===== src/rtl/mct_rd_arbiter.sv =====
// mct_rd_arbiter: shares one AXI4 read port among requesters (round-robin AR, in-order R routing).
// Define MCT_RD_ARB_STRICT_PRIO_EN for fixed lowest-index-wins priority instead of round-robin.
module mct_rd_arbiter #(
  parameter int C_NUM_PORTS        = 2,
  parameter int C_M_AXI_ADDR_WIDTH = 64,
  parameter int C_M_AXI_DATA_WIDTH = 512,
  parameter int C_MAX_OUTSTANDING  = 8
) (
  input  logic                                        clk,
  input  logic                                        rst_n,
  input  logic [C_NUM_PORTS-1:0]                      s_arvalid,
  output logic [C_NUM_PORTS-1:0]                      s_arready,
  input  logic [C_NUM_PORTS*C_M_AXI_ADDR_WIDTH-1:0]   s_araddr,
  input  logic [C_NUM_PORTS*8-1:0]                    s_arlen,
  output logic [C_NUM_PORTS-1:0]                      s_rvalid,
  input  logic [C_NUM_PORTS-1:0]                      s_rready,
  output logic [C_M_AXI_DATA_WIDTH-1:0]               s_rdata,
  output logic                                        s_rlast,
  output logic                                        m_axi_arvalid,
  input  logic                                        m_axi_arready,
  output logic [C_M_AXI_ADDR_WIDTH-1:0]               m_axi_araddr,
  output logic [7:0]                                  m_axi_arlen,
  input  logic                                        m_axi_rvalid,
  output logic                                        m_axi_rready,
  input  logic [C_M_AXI_DATA_WIDTH-1:0]               m_axi_rdata,
  input  logic                                        m_axi_rlast,
  output logic [$clog2(C_MAX_OUTSTANDING):0]          outstanding
);
  localparam int IW = $clog2(C_NUM_PORTS);
  localparam int PW = $clog2(C_MAX_OUTSTANDING);
  localparam int CW = PW + 1;
  localparam int AW = C_M_AXI_ADDR_WIDTH;
  localparam logic [0:0] ARB_IDLE = 1'b0;
  localparam logic [0:0] ARB_ADDR = 1'b1;

  logic [0:0]    r_state;
  logic [IW-1:0] r_grant_q;
  logic [IW-1:0] r_fifo [C_MAX_OUTSTANDING];
  logic [PW-1:0] r_wptr;
  logic [PW-1:0] r_rptr;
  logic [CW-1:0] r_count;
  logic [IW-1:0] w_win;
  logic [IW-1:0] w_head;
  logic          w_full;
  logic          w_empty;
  logic          w_push;
  logic          w_pop;
`ifndef MCT_RD_ARB_STRICT_PRIO_EN
  logic [IW-1:0] r_rr_ptr;
`endif

  assign w_full  = r_count == CW'(C_MAX_OUTSTANDING);
  assign w_empty = r_count == '0;
  assign w_head  = r_fifo[r_rptr];
  assign w_push  = r_state == ARB_ADDR && m_axi_arready;
  assign w_pop   = m_axi_rvalid && m_axi_rready && m_axi_rlast;

  // Scan downward so the last hit is the closest to the start of the search.
  always_comb begin
    w_win = '0;
    for (int k = C_NUM_PORTS - 1; k >= 0; k--) begin
`ifdef MCT_RD_ARB_STRICT_PRIO_EN
      if (s_arvalid[k]) w_win = IW'(k);
`else
      if (s_arvalid[(int'(r_rr_ptr) + k) % C_NUM_PORTS]) w_win = IW'((int'(r_rr_ptr) + k) % C_NUM_PORTS);
`endif
    end
  end

  assign m_axi_arvalid = r_state == ARB_ADDR;
  assign m_axi_araddr  = s_araddr[int'(r_grant_q)*AW +: AW];
  assign m_axi_arlen   = s_arlen[int'(r_grant_q)*8 +: 8];
  assign s_arready     = w_push ? C_NUM_PORTS'(1) << r_grant_q : '0;
  assign s_rvalid      = (m_axi_rvalid && !w_empty) ? C_NUM_PORTS'(1) << w_head : '0;
  assign m_axi_rready  = s_rready[w_head] && !w_empty;
  assign s_rdata       = m_axi_rdata;
  assign s_rlast       = m_axi_rlast;
  assign outstanding   = r_count;

  always_ff @(posedge clk) begin
    if (!rst_n) begin
      r_state   <= ARB_IDLE;
      r_grant_q <= '0;
      r_wptr    <= '0;
      r_rptr    <= '0;
      r_count   <= '0;
`ifndef MCT_RD_ARB_STRICT_PRIO_EN
      r_rr_ptr  <= '0;
`endif
    end else begin
      if (r_state == ARB_IDLE && |s_arvalid && !w_full) begin
        r_state   <= ARB_ADDR;
        r_grant_q <= w_win;
      end
      if (w_push) begin
        r_state <= ARB_IDLE;
        r_wptr  <= r_wptr + PW'(1);
`ifndef MCT_RD_ARB_STRICT_PRIO_EN
        r_rr_ptr <= (r_grant_q == IW'(C_NUM_PORTS - 1)) ? '0 : r_grant_q + IW'(1);
`endif
      end
      if (w_pop) r_rptr <= r_rptr + PW'(1);
      r_count <= r_count + CW'(w_push) - CW'(w_pop);
    end
  end

  always_ff @(posedge clk) begin
    if (w_push) r_fifo[r_wptr] <= r_grant_q;
  end
endmodule

===== config.mk =====
export PLATFORM = asap7
export DESIGN_NAME = mct_rd_arbiter
export DESIGN_NICKNAME = d
export VERILOG_FILES = /design/src/rtl/mct_rd_arbiter.sv
export SDC_FILE = /design/constraint.sdc
export NUM_CORES = 1
export LEC_CHECK = 0
export BUFFER_PORTS_ARGS = -buffer_cell BUFx2_ASAP7_75t_R
export CAP_MARGIN = 20
export CORE_AREA = 0.8 0.8 41.8 42
export CORNER = BC
export DETAILED_ROUTE_END_ITERATION = 8
export DIE_AREA = 0 0 42.6 42.8
export GPL_TIMING_DRIVEN = 1
export PLACE_DENSITY = 0.3
export SYNTH_ARGS = -nofsm -noshare
export SYNTH_HDL_FRONTEND = slang
export SYNTH_SLANG_ARGS = --single-unit
export TNS_END_PERCENT = 30

===== constraint.sdc =====
# times in ps, capacitances in fF
create_clock -name clk -period 250 [get_ports clk]
set_input_delay 50 -clock clk [delete_from_list [all_inputs] [get_ports clk]]
set_output_delay 50 -clock clk [all_outputs]
set_load 2 [all_outputs]

==> run metrics, run 1 <==
number of remaining DRC errors 0; Worst EP arrival 303 ps; antenna viol nets, final 0; non-filler cells, final 948; largest family of logic cells by synthesized area buffers and inverters; status complete, but fails checks; crit path kind reg -> reg; Mapped Cells 813; first-pass GRT wire length 14670 um; Synth top area share 55.94%; number of global-route vias before repair 4875; drt pass-1 iters 4; pre-CTS setup slack -20.23 ps; Post-Syn Nets 1479; unrepaired setup endpoints after global routing true; Worst Path Max Fanout 8; DR WL/cell 14.60 um; WP data required 279 ps; GR Layer Usage M3 4.035%; number of port buffers 235; Compound-Gate Fraction of Synth Area 14.20%; H-tree depth 1; prevailing post-synth register cell DFFHQNx1; Synth async-reset ratio 0%; Peak Freq 3.647 GHz; n_diodes 0; DR iter-0 viols 117; xor/xnor cell area share of the yosys netlist 0.9271%; # rows 152; violated checks setup timing; worst hold path type in -> reg; Final min period 274.2 ps; Ports 1260; Core Area 1682 um2; Die ar. 1823 um2; Final Wtd Congestion 0.6572; most common cell after layout, fill and taps aside BUFx2; share of cells above drive strength 1 73.02%; routed wire length 13840 um; Initial Utilization 4.114%; GRT Residual Overflow 0; Die X-Extent 42.60 um; Total GRT Usage 8.617%; Syn Std Cell Area 69.20 um2; relative slew slack 85.00%; Hold Slack 39.99 ps; CTS Buffer Depth 2; largest net degree at the start of global routing 20; dominant cells by area after synthesis BUFx2 (56%), AND2x2 (10%), DFFHQNx1 (10%); Final Hold Viols 0; M2 Use GR 3.731%; grt M4 use 19.07%; worst skew pair latency 36 ps; root buffer cell BUFx8; total chip power 0.0009049 W; Nets 1234; Static Leak 48.07 nW; post-synthesis simple-gate area fraction 17.09%; Layout fillers 5966; adder-cell area share of the yosys netlist 0.2950%; chip height 42.80 um; CTS Buf Count 3; Vias 5459; Worst Setup Slack, final -24.23 ps; Yosys reg bits 24; CTS tree built; maximum vdd ir drop 4.099 mV; Final Max Slew Viols 0; post-DP HPWL 13190 um; CP Capture Type flop; commonest non-fill, non-tap cells in the layout BUFx2 (198), AO21x1 (62), AND2x2 (51), BUFx3 (46), AND2x4 (30); slew at the pin closest to its max-slew limit 48.02 ps; synth warn 1; GR peak layer M5; register area share after synthesis 10.11%; Synth Area per Inst 0.08511 um2; Cells after DPL 920; Vias/cell 5.758; max cap viols 0; number of setup violations in the final report 17; clock slew at reported path FFs 14 ps; Synth cell types 28; PD cells 13000 nW/um2; cell taking the most area after synthesis BUFx2; clock skew 1.581 ps; crit path launch type flop; setup tns final -116.7 ps; fin crit share 109.7%; P&R area growth vs syn 0.5895%; Sink Count 24; hold buffer count at CTS 0
-- cell families (layout without fill, tap and decap cells) --
| family | count (synthesis) | count (layout) |
|---|---|---|
| AOI/OAI and AO/OA | 102 | 102 |
| xor gates and xnor gates | 4 | 4 |
| adders and majority gates | 1 | 1 |
| buffers and inverters | 551 | 305 |
| DFF | 24 | 24 |
| and+or+nand+nor | 131 | 131 |
-- routing by layer --
layer  vias to the layer above  wire (um)
M7                           -         15
M6                          18         98
M5                          72       5536
M4                         947       5451
M3                         763       1575
M2                        2125       1160
M1                        1534          -
-- Yosys cell counts (5+ instances only) --
cell / n
OA21x2: 10
BUFx2: 531
AO21x1: 73
INVx1: 18
DFFHQNx1: 24
AND3x1: 8
OR3x1: 5
OA211x2: 8
NAND2x1: 21
AND2x2: 81
-- worst paths after layout --
| kind | endpoint | depth (start not counted) | slack (ps) | from |
|---|---|---|---|---|
| max | outstanding[2] | 13 | -24 | flop |
| min | r_wptr[2] | 2 | 40 | rst_n |
| min reg2reg | r_rr_ptr | 1 | 43 | r_rr_ptr |
| max reg2reg | outstanding[2] | 13 | -24 | flop |
-- power by group --
part	internal (W)	switching, W
clock	0.0000598	0.0000494
combinational	0.000345	0.000261
sequential	0.000177	0.0000125
total	0.000582	0.000323
-- worst max-delay path, stage by stage (launching register included) --
cell      delay, ps
DFFHQNx1         39
BUFx6f           17
NAND2x1           6
OA211x2          25
OR3x2            28
BUFx3            15
AOI21x1          10
OA21x2           19
NOR2x1            9
OR2x2            19
FAx1             17
XNOR2x2          29
XNOR2x2          20
AND2x2           14
-- per-stage QoR --
step / utilization (%) / area, um2
floorplan: - / 69.20
global placement: 3.628 / 61.03
detailed placement: 3.628 / 61.03
CTS: 3.967 / 66.73
global route: 4.138 / 69.60
finish: 4.138 / 69.60
-- area by class of cell --
| class | instances | area [um2] | share of cell area [%] |
|---|---|---|---|
| Clock buffer | 4 | 0.5978 | 0.8588 |
| Tap cell | 381 | 11.11 | 15.96 |
| Sequential cell | 24 | 7.013 | 10.08 |
| Timing Repair Buffer | 282 | 25.53 | 36.68 |
| Inverter | 19 | 0.9477 | 1.362 |
| Multi-Input combinational cell | 238 | 24.41 | 35.06 |
-- what timing repair did --
| item | in CTS | in global routing |
|---|---|---|
| setup endpoints to repair | 76 | 78 |
| cloned | 9 | 3 |
| resized for setup | 88 | 59 |
| setup buffers | 9 | 8 |
| pin swaps | 27 | 20 |
Power figures use the tool's default switching activity.
==> inputs of run 2 (changes only) <==
- BUFFER_PORTS_ARGS: -buffer_cell BUFx2_ASAP7_75t_R -> unset
- CORE_AREA: 0.8 0.8 41.8 42 -> 0.8 0.8 41.9 42.1
- DIE_AREA: 0 0 42.6 42.8 -> 0 0 42.7 42.9
- DONT_BUFFER_PORTS: unset -> 1
==> run 2 against run 1 <==
Against the previous run:
- largest cell class is now multi-input combinational cells
- largest power group unchanged
- utilization decreased by 1.5 points
- combinational power decreased by 39%
- the run still ends with setup timing unresolved
- total power decreased by 27%
- critical endpoint is now m_axi_rready
==> run metrics, run 2 (synthesis results as in run 1) <==
status complete, but fails checks; violated checks setup timing; Cells after DPL 689 (-25%); CP Capture Type output pin; number of setup violations in the final report 3 (-14); Final Wtd Congestion 0.6515 (-0.87%); non-filler cells, final 695 (-27%); CP Cell Sequence BUFx6f, NAND2x1, OA211x2, OR3x2, BUFx3, AO21x1, OA211x2; n_diodes 0 (unchanged); chip height 42.90 um (+0.23%); CTS Buffer Depth 2 (unchanged); most common cell after layout, fill and taps aside AND2x2; setup tns final -23.21 ps (+93.47 ps); first-pass GRT wire length 13690 um (-6.7%); Worst EP arrival 211 ps (-92 ps); crit path launch type flop; Die ar. 1832 um2 (+0.47%); Final min period 261.3 ps (-12.88 ps); number of port buffers 0 (-100%); clock skew 2.182 ps (+0.6012 ps); Core Area 1684 um2 (+0.13%); Hold Slack 13.57 ps (-26.42 ps); Peak Freq 3.826 GHz (+4.9%); Ports 1260 (unchanged); Die X-Extent 42.70 um (+0.23%); number of global-route vias before repair 3681 (-24%); # rows 152 (unchanged); P&R area growth vs syn -34.89%; DR iter-0 viols 137 (+17%); Static Leak 26.67 nW (-45%); commonest non-fill, non-tap cells in the layout AND2x2 (81), AO21x1 (72), BUFx3 (25), DFFHQNx1 (23), NAND2x1 (20); CTS tree built; Final Hold Viols 0 (unchanged); Sink Count 24 (unchanged); Nets 981 (-21%); largest net degree at the start of global routing 34 (+70%); antenna viol nets, final 0 (unchanged); WP data required 200 ps (-79 ps); routed wire length 13080 um (-5.5%); worst hold path type in -> reg; Top delay family on crit path compound AO/OA/AOI/OAI gates; Vias/cell 6.239 (+8.3%); max cap viols 0 (unchanged); drt pass-1 iters 4 (unchanged); worst skew pair latency 35 ps (about the same); maximum vdd ir drop 2.550 mV (-38%); clock slew at reported path FFs 13 ps (about the same); root buffer cell BUFx8; relative slew slack 76.79% (-8.2 points); slew at the pin closest to its max-slew limit 74.28 ps (+26.27 ps); Worst Setup Slack, final -11.35 ps (+12.88 ps); Final Max Slew Viols 0 (unchanged); H-tree depth 1 (unchanged); Worst Path Buf+Inv 2 (unchanged); CTS Buf Count 3 (unchanged); crit path kind reg -> out; Critical Path Max Stage Delay 39 ps (about the same); CP dominant cell by count OA211x2; unrepaired setup endpoints after global routing true; fin crit share 104.5% (-5.2 points); PD cells 14750 nW/um2 (+13%); Initial Utilization 4.108% (-0.0054 points); DR WL/cell 18.82 um (+29%); hold buffer count at CTS 0 (unchanged); number of remaining DRC errors 0 (unchanged); share of cells above drive strength 1 48.73% (-24 points); Total GRT Usage 8.104% (-0.51 points); Worst Path Max Fanout 8 (unchanged); GRT Residual Overflow 0 (unchanged); Max stage delay cell, worst path DFFHQNx1; Vias 4336 (-21%); post-DP HPWL 12870 um (-2.4%)
## run 2: cell types whose count changed in the layout (fill, tap and decap cells not counted), sizes merged
cell	previous run	this run
BUF	286	33
## run 2: metal layers
layer / vias up / global-route usage [%] / wire length (um)
M4: 928 / 18.86 / 5428
M2: 1484 / 2.108 / 653
M6: 14 / 0.8675 / 148
M3: 785 / 2.619 / 1043
M1: 1029 / - / -
M7: - / 0.01802 / 6
M5: 96 / 21.56 / 5801
## run 2: final cells by class
class                      count  area (um2)
inverter                      19      0.8748
clock buffer                   4      0.5978
sequential                    24       7.013
multi-input combinational    238       22.69
tap                          381       11.11
fill                        5746        1639
timing repair buffer          29       2.770
## run 2: path summary, 6_finish.rpt
| path | startpoint | to | slack (ps) | depth (start not counted) |
|---|---|---|---|---|
| worst max-delay path | flop | m_axi_rready | -11 | 7 |
| worst min-delay path | rst_n | r_wptr[1] | 14 | 1 |
| worst max register to register | flop | outstanding[2] | -10 | 12 |
| worst min register to register | r_rr_ptr | r_rr_ptr | 42 | 1 |
## run 2: stage by stage
stage | cell area, um2 | power (W) | worst slack (ps) | utilization, %
after global placement | 44.02 | 0.0005691 | -21.68 | 2.613
after floorplan | 69.20 | 0.0007327 | -32.70 | -
after CTS | 44.82 | 0.0006771 | -11.85 | 2.661
after global routing | 45.05 | 0.0006957 | -18.65 | 2.675
after detailed placement | 44.02 | 0.0005678 | -20.61 | 2.613
final | 45.05 | 0.0006644 | -11.35 | 2.675
## run 2: timing repair
action,CTS,global route
resized for setup,2,3
endpoints found under the setup margin,3,29
pin swaps,5,2
setup buffers,1,1
## run 2: power by group
part,leakage [nW],switching [W],total [W],internal (W)
clock,0.500,0.0000478,0.000108,0.0000598
combinational,22.4,0.000189,0.000368,0.000179
sequential,3.74,0.0000116,0.000188,0.000177
total,26.7,0.000249,0.000664,0.000415
==> inputs of run 3 (changes only) <==
- CORE_AREA: 0.8 0.8 41.9 42.1 -> 0.8 0.8 41.7 41.9
- DIE_AREA: 0 0 42.7 42.9 -> 0 0 42.5 42.7
- clock period: 250 -> 334 ps (I/O delays scaled with it)
==> run 3 against run 2 <==
Against the previous run:
- the flow now finishes without violations
- first-iteration DRC count is 49% lower
- clock skew is 0.32 ps higher
- critical path depth is 4 lower
- highest routed layer unchanged
==> run metrics, run 3 (synthesis results as in run 1) <==
status complete, no violations; root buffer cell BUFx8; largest net degree at the start of global routing 53 (+56%); DR iter-0 viols 70 (-49%); number of global-route vias before repair 3570 (-3.0%); wl on M2 713 um (+9.2%); commonest non-fill, non-tap cells in the layout AND2x2 (81), AO21x1 (73), DFFHQNx1 (23), NAND2x1 (21), INVx1 (17); crit path kind reg -> out; Initial Utilization 4.125% (+0.016 points); setup tns final 0 ps (+23.21 ps); n_diodes 0 (unchanged); most common cell after layout, fill and taps aside AND2x2; clock slew at reported path FFs 15 ps (+2 ps); Worst Path Buf+Inv 1 (-1); Worst Path Max Fanout 52 (+44); antenna viol nets, final 0 (unchanged); clock skew 2.507 ps (+0.3248 ps); number of setup violations in the final report 0 (-3); Final Wtd Congestion 0.6625 (+1.7%); worst skew pair latency 36 ps (about the same); routed wl M3 1102 um (+5.7%); Final Instance Area 42.76 um2 (-5.1%); maximum vdd ir drop 2.000 mV (-22%); relative slew slack 59.72% (-17 points); Worst EP arrival 230 ps (+19 ps); first-pass GRT wire length 13620 um (-0.53%); Sink Count 24 (unchanged); Final min period 296.7 ps; WL M4 5341 um (-1.6%); final core utilization 2.549% (-0.13 points); fin crit share 88.83%; number of remaining DRC errors 0 (unchanged); Critical Path Max Stage Delay 65 ps (+26 ps); chip height 42.70 um (-0.47%); # rows 152 (unchanged); Hold Slack 36.38 ps (+22.81 ps); CTS tree built; Nets 958 (-2.3%); number of port buffers 0 (unchanged); WP data required 267 ps (+67 ps); max cap viols 0 (unchanged); post_cts resized 0 (-2); Static Leak 23.74 nW (-11%); placed instance area 42.12 um2 (-4.3%); PD cells 11070 nW/um2 (-25%); unrepaired setup endpoints after global routing false; Max stage delay cell, worst path DFFHQNx2; Vias/cell 6.229 (-0.16%); GRT Residual Overflow 0 (unchanged); P&R area growth vs syn -38.20%; CTS Buffer Depth 2 (unchanged); crit path launch type flop; hold buffer count at CTS 0 (unchanged); Top delay family on crit path flip-flops; routed wire length 13070 um (about the same); CTS Buf Count 3 (unchanged); Post CTS Setup Buffer Count 0 (-1); Die X-Extent 42.50 um (-0.47%); DR WL/cell 19.46 um (+3.4%); CP Capture Type output pin; CP Cell Sequence BUFx6f, AND2x2, AO21x1; Ports 1260 (unchanged); post-DP HPWL 12790 um (-0.58%); drt pass-1 iters 4 (unchanged); worst hold path type in -> reg; share of cells above drive strength 1 43.64% (-5.1 points); Final Max Slew Viols 0 (unchanged); slew at the pin closest to its max-slew limit 128.9 ps (+54.62 ps); Core Area 1678 um2 (-0.39%); Total GRT Usage 8.170% (+0.066 points); Die ar. 1815 um2 (-0.93%); H-tree depth 1 (unchanged); Peak Freq 3.371 GHz; Final Hold Viols 0 (unchanged); Vias 4186 (-3.5%)
[run 3: area by class of cell]
| type | count | area [um2] |
|---|---|---|
| Inverter | 19 | 0.8602 |
| Multi-Input combinational cell | 238 | 22.50 |
| Timing Repair Buffer | 6 | 0.6415 |
| Fill cell | 5745 | 1635 |
| Tap cell | 381 | 11.11 |
| Clock buffer | 4 | 0.6415 |
| Sequential cell | 24 | 7.013 |
[run 3: stage by stage]
step | std cells | total power [W] | worst slack, ps
6_report | 672 | 0.0004732 | 37.32
2_1_floorplan | 813 | 0.0005488 | 48.88
4_1_cts | 672 | 0.0004864 | 31.34
5_1_grt | 672 | 0.0004986 | 17.15
3_3_place_gp | 668 | 0.0004031 | 40.03
3_5_place_dp | 668 | 0.0004027 | 38.98
[run 3: path summary, 6_finish.rpt]
check	startpoint	endpoint	slack, ps	cells after the start
max	r_grant_q	m_axi_araddr[33]	37	3
min	rst_n	outstanding[3]	36	1
max reg2reg	flop	outstanding[2]	47	11
min reg2reg	r_rr_ptr	r_rr_ptr	44	1
[run 3: per-layer routing]
layer	part of all wire, %	track usage, %	up-vias
M1	-	-	982
M2	5.5	2.302	1423
M3	8.4	2.975	625
M4	41	18.84	924
M5	42	20.33	202
M6	2.9	2.311	30
M7	0.12	0.07033	-
[run 3: report_power, final]
part / internal [W] / total (W) / switching [W] / leakage (nW)
clock: 0.0000481 / 0.0000852 / 0.0000370 / 0.544
sequential: 0.000132 / 0.000147 / 0.0000142 / 3.74
combinational: 0.000113 / 0.000241 / 0.000129 / 19.4
total: 0.000293 / 0.000473 / 0.000180 / 23.7
